File: src/rtl/serial_adder_pkg.sv
// serial_adder_pkg: state encoding and width constants shared by the
// bit-serial adder files.
package serial_adder_pkg;

    typedef enum logic [1:0] {
        IDLE = 2'b00,
        RUN  = 2'b01,
        DONE = 2'b10
    } state_t;

    localparam int DEFAULT_WIDTH = 8;
    localparam int CNT_W         = $clog2(DEFAULT_WIDTH);

endpackage

File: src/rtl/serial_adder_fa.sv
// Single-bit full adder (fa) assembled from two half-adder cells (ha)
// with an OR merging their carries.
module ha (
    input  logic a,
    input  logic b,
    output logic s,
    output logic c
);
    assign s = a ^ b;
    assign c = a & b;
endmodule

module fa (
    input  logic a,
    input  logic b,
    input  logic ci,
    output logic s,
    output logic co
);
    logic s0_s;
    logic c0_s;
    logic c1_s;

    ha u_ha0 (.a(a),    .b(b),  .s(s0_s), .c(c0_s));
    ha u_ha1 (.a(s0_s), .b(ci), .s(s),    .c(c1_s));

    assign co = c0_s | c1_s;
endmodule

File: src/rtl/serial_adder.sv
// serial_adder: bit-serial WIDTH-bit adder, one bit per clock LSB-first.
// Defining SERIAL_ADDER_SUB_EN adds the sub port for A-B via ~B and carry-in 1.
module serial_adder
    import serial_adder_pkg::*;
#(
    parameter int WIDTH = DEFAULT_WIDTH
) (
    input  logic             clk,
    input  logic             rst_n,
    input  logic             start,
    input  logic [WIDTH-1:0] a,
    input  logic [WIDTH-1:0] b,
`ifdef SERIAL_ADDER_SUB_EN
    input  logic             sub,
`endif
    output logic             busy,
    output logic             done,
    output logic [WIDTH-1:0] sum,
    output logic             cout
);
    localparam int CW = $clog2(WIDTH);

    state_t           state_q, state_d;
    logic [WIDTH-1:0] a_sr_q, a_sr_d;
    logic [WIDTH-1:0] b_sr_q, b_sr_d;
    logic [WIDTH-2:0] sum_sr_q, sum_sr_d;
    logic [WIDTH-1:0] sum_sh_s;
    logic [CW-1:0]    cnt_q, cnt_d;
    logic             carry_q, carry_d;
    logic             busy_q, busy_d;
    logic             done_q, done_d;
    logic [WIDTH-1:0] sum_q, sum_d;
    logic             cout_q, cout_d;
    logic             carry_init_s;
    logic             fa_b_s;
    logic             fa_s_s;
    logic             fa_co_s;

`ifdef SERIAL_ADDER_SUB_EN
    logic sub_q, sub_d;
    assign carry_init_s = sub;
    assign fa_b_s       = b_sr_q[0] ^ sub_q;
`else
    assign carry_init_s = 1'b0;
    assign fa_b_s       = b_sr_q[0];
`endif

    fa u_fa (
        .a  (a_sr_q[0]),
        .b  (fa_b_s),
        .ci (carry_q),
        .s  (fa_s_s),
        .co (fa_co_s)
    );

    // Next-state, datapath and output computation
    always_comb begin
        state_d  = state_q;
        a_sr_d   = a_sr_q;
        b_sr_d   = b_sr_q;
        sum_sr_d = sum_sr_q;
        sum_sh_s = {fa_s_s, sum_sr_q};
        cnt_d    = cnt_q;
        carry_d  = carry_q;
        busy_d   = 1'b0;
        done_d   = 1'b0;
        sum_d    = sum_q;
        cout_d   = cout_q;
`ifdef SERIAL_ADDER_SUB_EN
        sub_d    = sub_q;
`endif
        case (state_q)
            IDLE: begin
                if (start) begin
                    state_d = RUN;
                    a_sr_d  = a;
                    b_sr_d  = b;
                    carry_d = carry_init_s;
                    cnt_d   = {CW{1'b0}};
                    busy_d  = 1'b1;
`ifdef SERIAL_ADDER_SUB_EN
                    sub_d   = sub;
`endif
                end else begin
                    busy_d = 1'b0;
                end
            end
            RUN: begin
                a_sr_d   = {1'b0, a_sr_q[WIDTH-1:1]};
                b_sr_d   = {1'b0, b_sr_q[WIDTH-1:1]};
                sum_sr_d = sum_sh_s[WIDTH-1:1];
                carry_d  = fa_co_s;
                cnt_d    = cnt_q + CW'(1);
                // The last bit goes straight into the output register.
                if (cnt_q == CW'(WIDTH - 1)) begin
                    state_d = DONE;
                    busy_d  = 1'b0;
                    done_d  = 1'b1;
                    sum_d   = sum_sh_s;
                    cout_d  = fa_co_s;
                end else begin
                    busy_d  = 1'b1;
                end
            end
            DONE: begin
                state_d = IDLE;
            end
            default: begin
                state_d = IDLE;
            end
        endcase
    end

    // State and output registers with synchronous active-low reset
    always_ff @(posedge clk) begin
        if (!rst_n) begin
            state_q  <= IDLE;
            a_sr_q   <= {WIDTH{1'b0}};
            b_sr_q   <= {WIDTH{1'b0}};
            sum_sr_q <= {(WIDTH-1){1'b0}};
            cnt_q    <= {CW{1'b0}};
            carry_q  <= 1'b0;
            busy_q   <= 1'b0;
            done_q   <= 1'b0;
            sum_q    <= {WIDTH{1'b0}};
            cout_q   <= 1'b0;
`ifdef SERIAL_ADDER_SUB_EN
            sub_q    <= 1'b0;
`endif
        end else begin
            state_q  <= state_d;
            a_sr_q   <= a_sr_d;
            b_sr_q   <= b_sr_d;
            sum_sr_q <= sum_sr_d;
            cnt_q    <= cnt_d;
            carry_q  <= carry_d;
            busy_q   <= busy_d;
            done_q   <= done_d;
            sum_q    <= sum_d;
            cout_q   <= cout_d;
`ifdef SERIAL_ADDER_SUB_EN
            sub_q    <= sub_d;
`endif
        end
    end

    assign busy = busy_q;
    assign done = done_q;
    assign sum  = sum_q;
    assign cout = cout_q;

endmodule

File: config.mk
export PLATFORM = asap7
export DESIGN_NAME = serial_adder
export DESIGN_NICKNAME = d
export VERILOG_FILES = /design/src/rtl/serial_adder_pkg.sv /design/src/rtl/serial_adder_fa.sv /design/src/rtl/serial_adder.sv
export SDC_FILE = /design/constraint.sdc
export NUM_CORES = 1
export LEC_CHECK = 0
export ABC_AREA = 1
export BUFFER_PORTS_ARGS = -buffer_cell BUFx2_ASAP7_75t_R
export CAP_MARGIN = 15
export CORE_ASPECT_RATIO = 0.8
export CORE_UTILIZATION = 43
export CORNER = TC
export DETAILED_ROUTE_END_ITERATION = 8
export GPL_ROUTABILITY_DRIVEN = 0
export GPL_TIMING_DRIVEN = 0
export SLEW_MARGIN = 20
export SYNTH_ARGS = -nofsm -noshare
export SYNTH_HDL_FRONTEND = slang
export SYNTH_SLANG_ARGS = --single-unit
File: constraint.sdc
# times in ps, capacitances in fF
create_clock -name clk -period 380 [get_ports clk]
set_input_delay 95 -clock clk [delete_from_list [all_inputs] [get_ports clk]]
set_output_delay 95 -clock clk [all_outputs]
set_load 2 [all_outputs]
==> flow_summary.ini, run 1 <==
[sta]
finalSetupTns_ps = 0
min_period_over_period = 0.6538
timing.fmax_ghz = 4.025
worst_pin_slew_ps = 108.9
final-hold-violation-count = 0
setup_viol = 0
finClkSkew_ps = 6.487
period_needed_ps = 248.5
slew_headroom = 0.6596
drv_slew = 0
rsz0062_at_grt = no

[setup_path]
cp.arrival_ps = 153
cp_max_fo = 2
cp_data_required_time_ps = 285
crit_path_end_kind = output port
start_kind = register
criticalPathCategory = register to output port
r2r.worst_path.cells = 5

[synth]
synth_top_area_cell = DFFHQNx1
ys_seq_elements = 40
syn_nets = 259
synthCells = 239
post_synth_num_cell_types = 22
netlist_area_um2 = 30.24
synth.top_cells.by_area = DFFHQNx1, NOR2x1, AOI21x1
ys_warn_count = 1
syn_avg_cell_area_um2 = 0.1265
ys_seq_area_frac = 0.3857
synth_top_area_frac = 0.3857

[clock_tree]
cts_buffers = 5
clock_sinks = 40
cts_buffer_depth = 2
ctsHoldBuffers = 0
cts_post_setup_buffers_inserted = 0
clkLatencyLatePin_ps = 56
clkSlewWorstSetupHoldPaths_ps = 43
cts_resized = 0
cts_tree = done
htree_num_levels = 2
root_buffer = BUFx2

[pwr]
peakVddDrop_mv = 2.196
p_leak_nw = 28.17
power_density_nw_per_um2 = 8223

[routing]
final_antenna_net_count = 0
drt_iter0_drc = 45
via_per_inst = 5.812
drc_errors = 0
drt-total-wl_um = 489
vias = 1912
wl_per_cell_um = 1.486
firstDrtPassIters = 2

[grt]
grt_max_degree = 14
track_usage = 0.06012
grt_pass1_vias = 1847
overflow = 0
grt_pass1_wl_um = 812

[die]
fp.dieArea_um2 = 108.1
die_x_um = 11.38
num_io_pins = 30
die-height_um = 9.500
core-area_um2 = 68.10
num_rows = 27
start_util = 0.4440

[flow_run]
maxCapViolCount = 0

[outcome]
status = completed

[layout]
drive_above_1_share = 0.2764
fin_nets = 294
area_growth_pct = 15.53
design_area_um2 = 34.93
antenna_cells = 0

[placement]
port_buffers = 28
dp_hpwl_um = 370.9
placed_cell_area_um2 = 33.85

[worst_hold_path]
hp-class = register to register
whs_path_depth = 1
## critical path, cell delays in order, from the launching register on
cell	delay, ps
DFFHQNx1	56
INVx1	16
BUFx2	24
## final timing paths
path               startpoint     endpoint  slack, ps
hold reg to reg   sum_sr_q[6]  sum_sr_q[6]         55
setup reg to reg   state_q[1]    a_sr_q[4]        149
hold / removal    sum_sr_q[6]  sum_sr_q[6]         55
setup / recovery       sum[5]       sum[5]        132
## metrics by stage
step	utilization	worst slack [ps]	hold slack, ps	cells	power (mW)
floorplan	-	167.0	53.87	239	0.1897
global placement	0.4971	129.4	55.33	321	0.1977
detailed placement	0.4971	128.6	55.90	321	0.1980
CTS	0.5130	130.7	54.90	329	0.2892
global route	0.5130	122.9	56.53	329	0.2956
finish	0.5130	131.5	55.48	329	0.2873
## synth_stat cells, drive strengths merged
library cell	number
AO21	2
OA21	18
NOR2	44
NAND2	19
NAND3	2
NOR3	1
OAI21	22
AND2	1
BUF	14
FA	1
AOI21	32
AND3	7
OR2	2
DFFHQN	40
INV	34
## layer usage
metal  vias up  routed length, µm  part of all wire  global-route usage
M4          33                 21             0.043             0.01946
M5           0                 27             0.055             0.02541
M7           -                  0                 0                   0
M1         820                  -                 -                   -
M2        1012                234              0.48              0.1479
M6           0                  0                 0                   0
M3          47                206              0.42              0.1028
## power by group
part | switching, mW | leakage, nW | total [mW] | internal (mW)
registers | 0.00525 | 8.94 | 0.138 | 0.133
clock network | 0.0436 | 1.44 | 0.0951 | 0.0515
logic | 0.0318 | 17.8 | 0.0540 | 0.0222
total | 0.0806 | 28.2 | 0.287 | 0.207
## area by class of cell
type / count / area, µm²
well taps: 54 / 1.575
fillers: 383 / 33.17
clock buffers: 7 / 1.006
inverters: 34 / 1.545
flip-flops and latches: 40 / 11.66
plain buffers: 14 / 1.531
multi-input cells: 151 / 15.50
clock inverters: 1 / 0.07290
repair buffers: 28 / 2.041
## cells by family after synthesis
group / Yosys count / synth area share
AO/OA/AOI/OAI: 74 / 0.2748
adder cells (fa/ha/maj): 1 / 0.006750
buffers and inverters: 48 / 0.1017
flip-flops: 40 / 0.3857
AND/OR/NAND/NOR: 76 / 0.2310
## flip-flops by register name, indices dropped and copies added (netlist names), 2 cells and up
| signal | count |
|---|---|
| a_sr_q | 8 |
| b_sr_q | 8 |
| sum | 8 |
| sum_sr_q | 7 |
| cnt_q | 3 |
| state_q | 2 |
## cell usage in the layout (no fill, tap or decap), drive strengths merged, types with 2 or more instances in the layout
cell type  netlist  final
AOI21           32     32
AO21             2      2
NAND2           19     19
OA21            18     18
AND3             7      7
OR2              2      2
DFFHQN          40     40
BUF             14     49
NAND3            2      2
NOR2            44     44
OAI21           22     22
INV             34     35
Note: power is estimated with default switching activity, not from simulation.
==> run 2: changes to the inputs <==
clock period = 240 ps   (was 380 ps; I/O delays follow)
==> run 2 against run 1 <==
Compared with the run above:
- final cell count stayed put
- first-iteration DRC count stayed put
- wire length is 0.20% higher
- clock-buffer cell count stayed put
- combinational power is 58% higher
- largest power group unchanged
- sequential power is 59% higher
- clock power is 59% higher
- die area stayed put
- sequential cell count stayed put
- critical endpoint is now sum_sr_q[6]
- non-clock buffer count stayed put
- largest cell class unchanged
- register-to-register slack worse by 140 ps
==> flow_summary.ini, run 2 (synthesis results as in run 1) <==
[clock_tree]
cts_tree = done
root_buffer = BUFx2
clkSlewWorstSetupHoldPaths_ps = 38
htree_num_levels = 2
clkLatencyLatePin_ps = 56
cts_buffer_depth = 2
cts_buffers = 5
clock_sinks = 40
cts_post_setup_buffers_inserted = 0
ctsHoldBuffers = 0

[setup_path]
criticalPathCategory = register to register
cp_max_fo = 10
cp.arrival_ps = 273
cp_data_required_time_ps = 283
crit_path_end_kind = register
slowest_delay_ps = 80
cp_top_family = flip-flops
crit_start = state_q[1]
crit_chain = INVx3 -> NOR2x2 -> BUFx6f -> AO21x1 -> AOI21x1
start_kind = register
path_buf_inv = 2
reg2reg_from = state_q[1]
crit_slowest_cell = DFFHQNx2

[sta]
finalSetupTns_ps = 0
drv_slew = 0
hold_ws_ps = 24.45
period_needed_ps = 229.7
timing.fmax_ghz = 4.353
rsz0062_at_grt = no
finClkSkew_ps = 6.489
setup_viol = 0
final-hold-violation-count = 0
min_period_over_period = 0.9571
slew_headroom = 0.6596
worst_pin_slew_ps = 108.9

[routing]
drt-total-wl_um = 490
final_antenna_net_count = 0
drc_errors = 0
firstDrtPassIters = 2
via_per_inst = 5.836
vias = 1920
wl_per_cell_um = 1.489
drt_iter0_drc = 45

[grt]
track_usage = 0.06012
grt_pass1_vias = 1847
grt_pass1_wl_um = 812
overflow = 0
grt_max_degree = 14

[worst_hold_path]
hold_start = a[7]
hp-class = primary input to register

[layout]
area_growth_pct = 15.57
utilization = 0.5132
final_cell_count_no_fill = 329
fin_nets = 294
antenna_cells = 0
final_common_cell = NOR2x1
most-common-layout-cells = NOR2x1, DFFHQNx1, BUFx2
drive_above_1_share = 0.2800
design_area_um2 = 34.95
fillers = 384

[die]
num_rows = 27
core-area_um2 = 68.10
fp.dieArea_um2 = 108.1
die-height_um = 9.500
num_io_pins = 30
start_util = 0.4440
die_x_um = 11.38

[pwr]
peakVddDrop_mv = 3.459
p_leak_nw = 28.23
power_density_nw_per_um2 = 13020

[placement]
port_buffers = 28
post-place-cells = 321
dp_hpwl_um = 370.9
placed_cell_area_um2 = 33.85

[flow_run]
maxCapViolCount = 0

[outcome]
status = completed
-- run 2: path summary, 6_finish.rpt --
kind                 endpoint  slack, ps  depth (start not counted)
setup / recovery  sum_sr_q[6]         10                          5
setup reg to reg  sum_sr_q[6]         10                          5
hold reg to reg   sum_sr_q[6]         55                          1
hold / removal      a_sr_q[7]         24                          3
-- run 2: through the flow --
stage | total power, mW | setup slack [ps]
2_1_floorplan | 0.3003 | 29.10
6_report | 0.4549 | 10.30
3_3_place_gp | 0.3131 | 10.79
4_1_cts | 0.4579 | 7.447
5_1_grt | 0.4681 | 0.9030
3_5_place_dp | 0.3134 | 11.22
-- run 2: power breakdown --
group          total, mW  internal (mW)  switching [mW]
Clock              0.151         0.0816          0.0691
Combinational     0.0855         0.0351          0.0504
Sequential         0.219          0.210         0.00831
-- run 2: what timing repair did --
item / CTS / global route
endpoints found under the setup margin: 0 / 14
hold endpoints to repair: 0 / 0
gates resized for setup: 0 / 1
-- run 2: cell type report --
class	count	area (µm²)	area share
Inverter	34	1.545	0.04422
Multi-Input combinational cell	151	15.50	0.4435
Tap cell	54	1.575	0.04506
Clock buffer	7	1.006	0.02879
Clock inverter	1	0.07290	0.002086
Timing Repair Buffer	28	2.041	0.05841
Buffer	14	1.531	0.04380
Sequential cell	40	11.68	0.3342
-- run 2: worst reg2reg max path, stage delays in order, from the launching register on --
cell	delay, ps
DFFHQNx2	80
INVx3	26
NOR2x2	31
BUFx6f	35
AO21x1	32
AOI21x1	15
-- run 2: layer usage --
metal  track usage  part of all wire  routed length [µm]
M2          0.1479              0.48                 234
M3          0.1028              0.42                 207
M4         0.01946             0.043                  21
M5         0.02541             0.055                  27
M6               0                 0                   0
M7               0                 0                   0
==> run 3: changes to the inputs <==
PLACE_DENSITY = 0.63   (was not set)
==> run 3 against run 2 <==
Compared with the run above:
- critical path depth unchanged
- wire length is 0.82% lower
- utilization shrank 0.21 points
- sequential share of layout area increased by 0.098 points
- die area unchanged
- via count is 0.31% higher
- design area fell by 0.42%
- sequential power barely moved
- critical path type unchanged
- critical endpoint is now b_sr_q[1]
- highest routed layer unchanged
==> flow_summary.ini, run 3 (synthesis results as in run 1) <==
[layout]
fin_nets = 294
final_common_cell = NOR2x1
drive_above_1_share = 0.2800
area_growth_pct = 15.09
most-common-layout-cells = NOR2x1, DFFHQNx1, BUFx2
antenna_cells = 0

[pwr]
power_density_nw_per_um2 = 12420
p_leak_nw = 27.88
peakVddDrop_mv = 3.125

[sta]
setup_viol = 0
finalSetupTns_ps = 0
min_period_over_period = 0.9635
period_needed_ps = 231.2
timing.fmax_ghz = 4.324
slew_headroom = 0.7737
finClkSkew_ps = 5.360
hold_ws_ps = 23.88
drv_slew = 0
worst_pin_slew_ps = 72.42
rsz0062_at_grt = no
final-hold-violation-count = 0

[routing]
drc_errors = 0
final_antenna_net_count = 0
m4_length_um = 22
via_per_inst = 5.854
wl_per_cell_um = 1.477
m2_length_um = 222
vias = 1926
firstDrtPassIters = 3
drt-total-wl_um = 486
wl_m3_um = 218
drt_iter0_drc = 19

[setup_path]
r2r.worst_path.cells = 5
r2r_slack_ps = 9
crit_path_end_kind = register
cp_max_fo = 10
cp_data_required_time_ps = 280
criticalPathCategory = register to register
cp.arrival_ps = 271
reg2reg_from = state_q[1]
crit_start = state_q[1]
reg2reg_to = b_sr_q[1]
start_kind = register

[clock_tree]
clkSlewWorstSetupHoldPaths_ps = 37
htree_num_levels = 2
clkLatencyLatePin_ps = 54
cts_buffers = 5
cts_post_setup_buffers_inserted = 0
ctsHoldBuffers = 0
cts_tree = done
cts_buffer_depth = 2
root_buffer = BUFx2
clock_sinks = 40

[worst_hold_path]
worstHoldEndpoint = a_sr_q[7]
hold_start = a[7]
whs_path_depth = 3
hp-class = primary input to register

[placement]
port_buffers = 28
dp_hpwl_um = 362.7

[die]
die-height_um = 9.500
fp.dieArea_um2 = 108.1
die_x_um = 11.38
start_util = 0.4440
num_io_pins = 30
num_rows = 27
core-area_um2 = 68.10

[grt]
grt_pass1_vias = 1912
grt_pass1_wl_um = 824
track_usage = 0.06096
overflow = 0
grt_max_degree = 13

[flow_run]
maxCapViolCount = 0

[outcome]
status = completed
[run 3: through the flow]
stage	util	setup slack, ps	instance area, µm²	instances	total power, mW
after floorplan	-	29.10	30.24	239	0.3003
after CTS	0.5102	10.23	34.74	329	0.4362
final	0.5110	8.758	34.80	329	0.4321
after global routing	0.5110	0.6563	34.80	329	0.4474
after global placement	0.4971	12.59	33.85	321	0.3128
after detailed placement	0.4971	13.61	33.85	321	0.3133
[run 3: final cells by class]
class                   instances  area (µm²)
inverters                      34       1.545
multi-input cells             151       15.56
flip-flops and latches         40       11.66
well taps                      54       1.575
fillers                       371       33.30
repair buffers                 28       2.041
clock buffers                   8      0.8894
plain buffers                  14       1.531
[run 3: worst max path at each step]
| stage | end | slack, ps | cells past startpoint |
|---|---|---|---|
| floorplan | sum_sr_q[6] | 29 | 5 |
| global placement | sum_sr_q[6] | 13 | 5 |
| detailed placement | sum_sr_q[6] | 14 | 5 |
| CTS | sum_sr_q[6] | 10 | 5 |
| global route | b_sr_q[1] | 0.7 | 5 |
| finish | b_sr_q[1] | 9 | 5 |
[run 3: per-layer routing]
layer,vias up,global-route usage,part of all wire
M1,820,-,-
M2,1019,0.1419,0.46
M3,55,0.1099,0.45
M4,32,0.02060,0.045
M5,0,0.02620,0.045
M6,0,0,0
M7,-,0,0
[run 3: critical path, cell delays in order, from the launching register on]
cell and delay (ps):
DFFHQNx1 80, INVx3 26, AOI21x1 44, BUFx6f 36, OAI21x1 14, AOI21x1 15
[run 3: power by group]
group          leakage [nW]  internal (mW)  switching [mW]  total [mW]
combinational          17.8         0.0351          0.0499      0.0851
sequential             8.94          0.210         0.00836       0.219
clock                  1.09         0.0636          0.0646       0.128
total                  27.9          0.309           0.123       0.432
[run 3: what timing repair did]
item,in CTS,in global routing
endpoints found under the hold margin,0,0
resized for setup,0,1
endpoints found under the setup margin,0,1
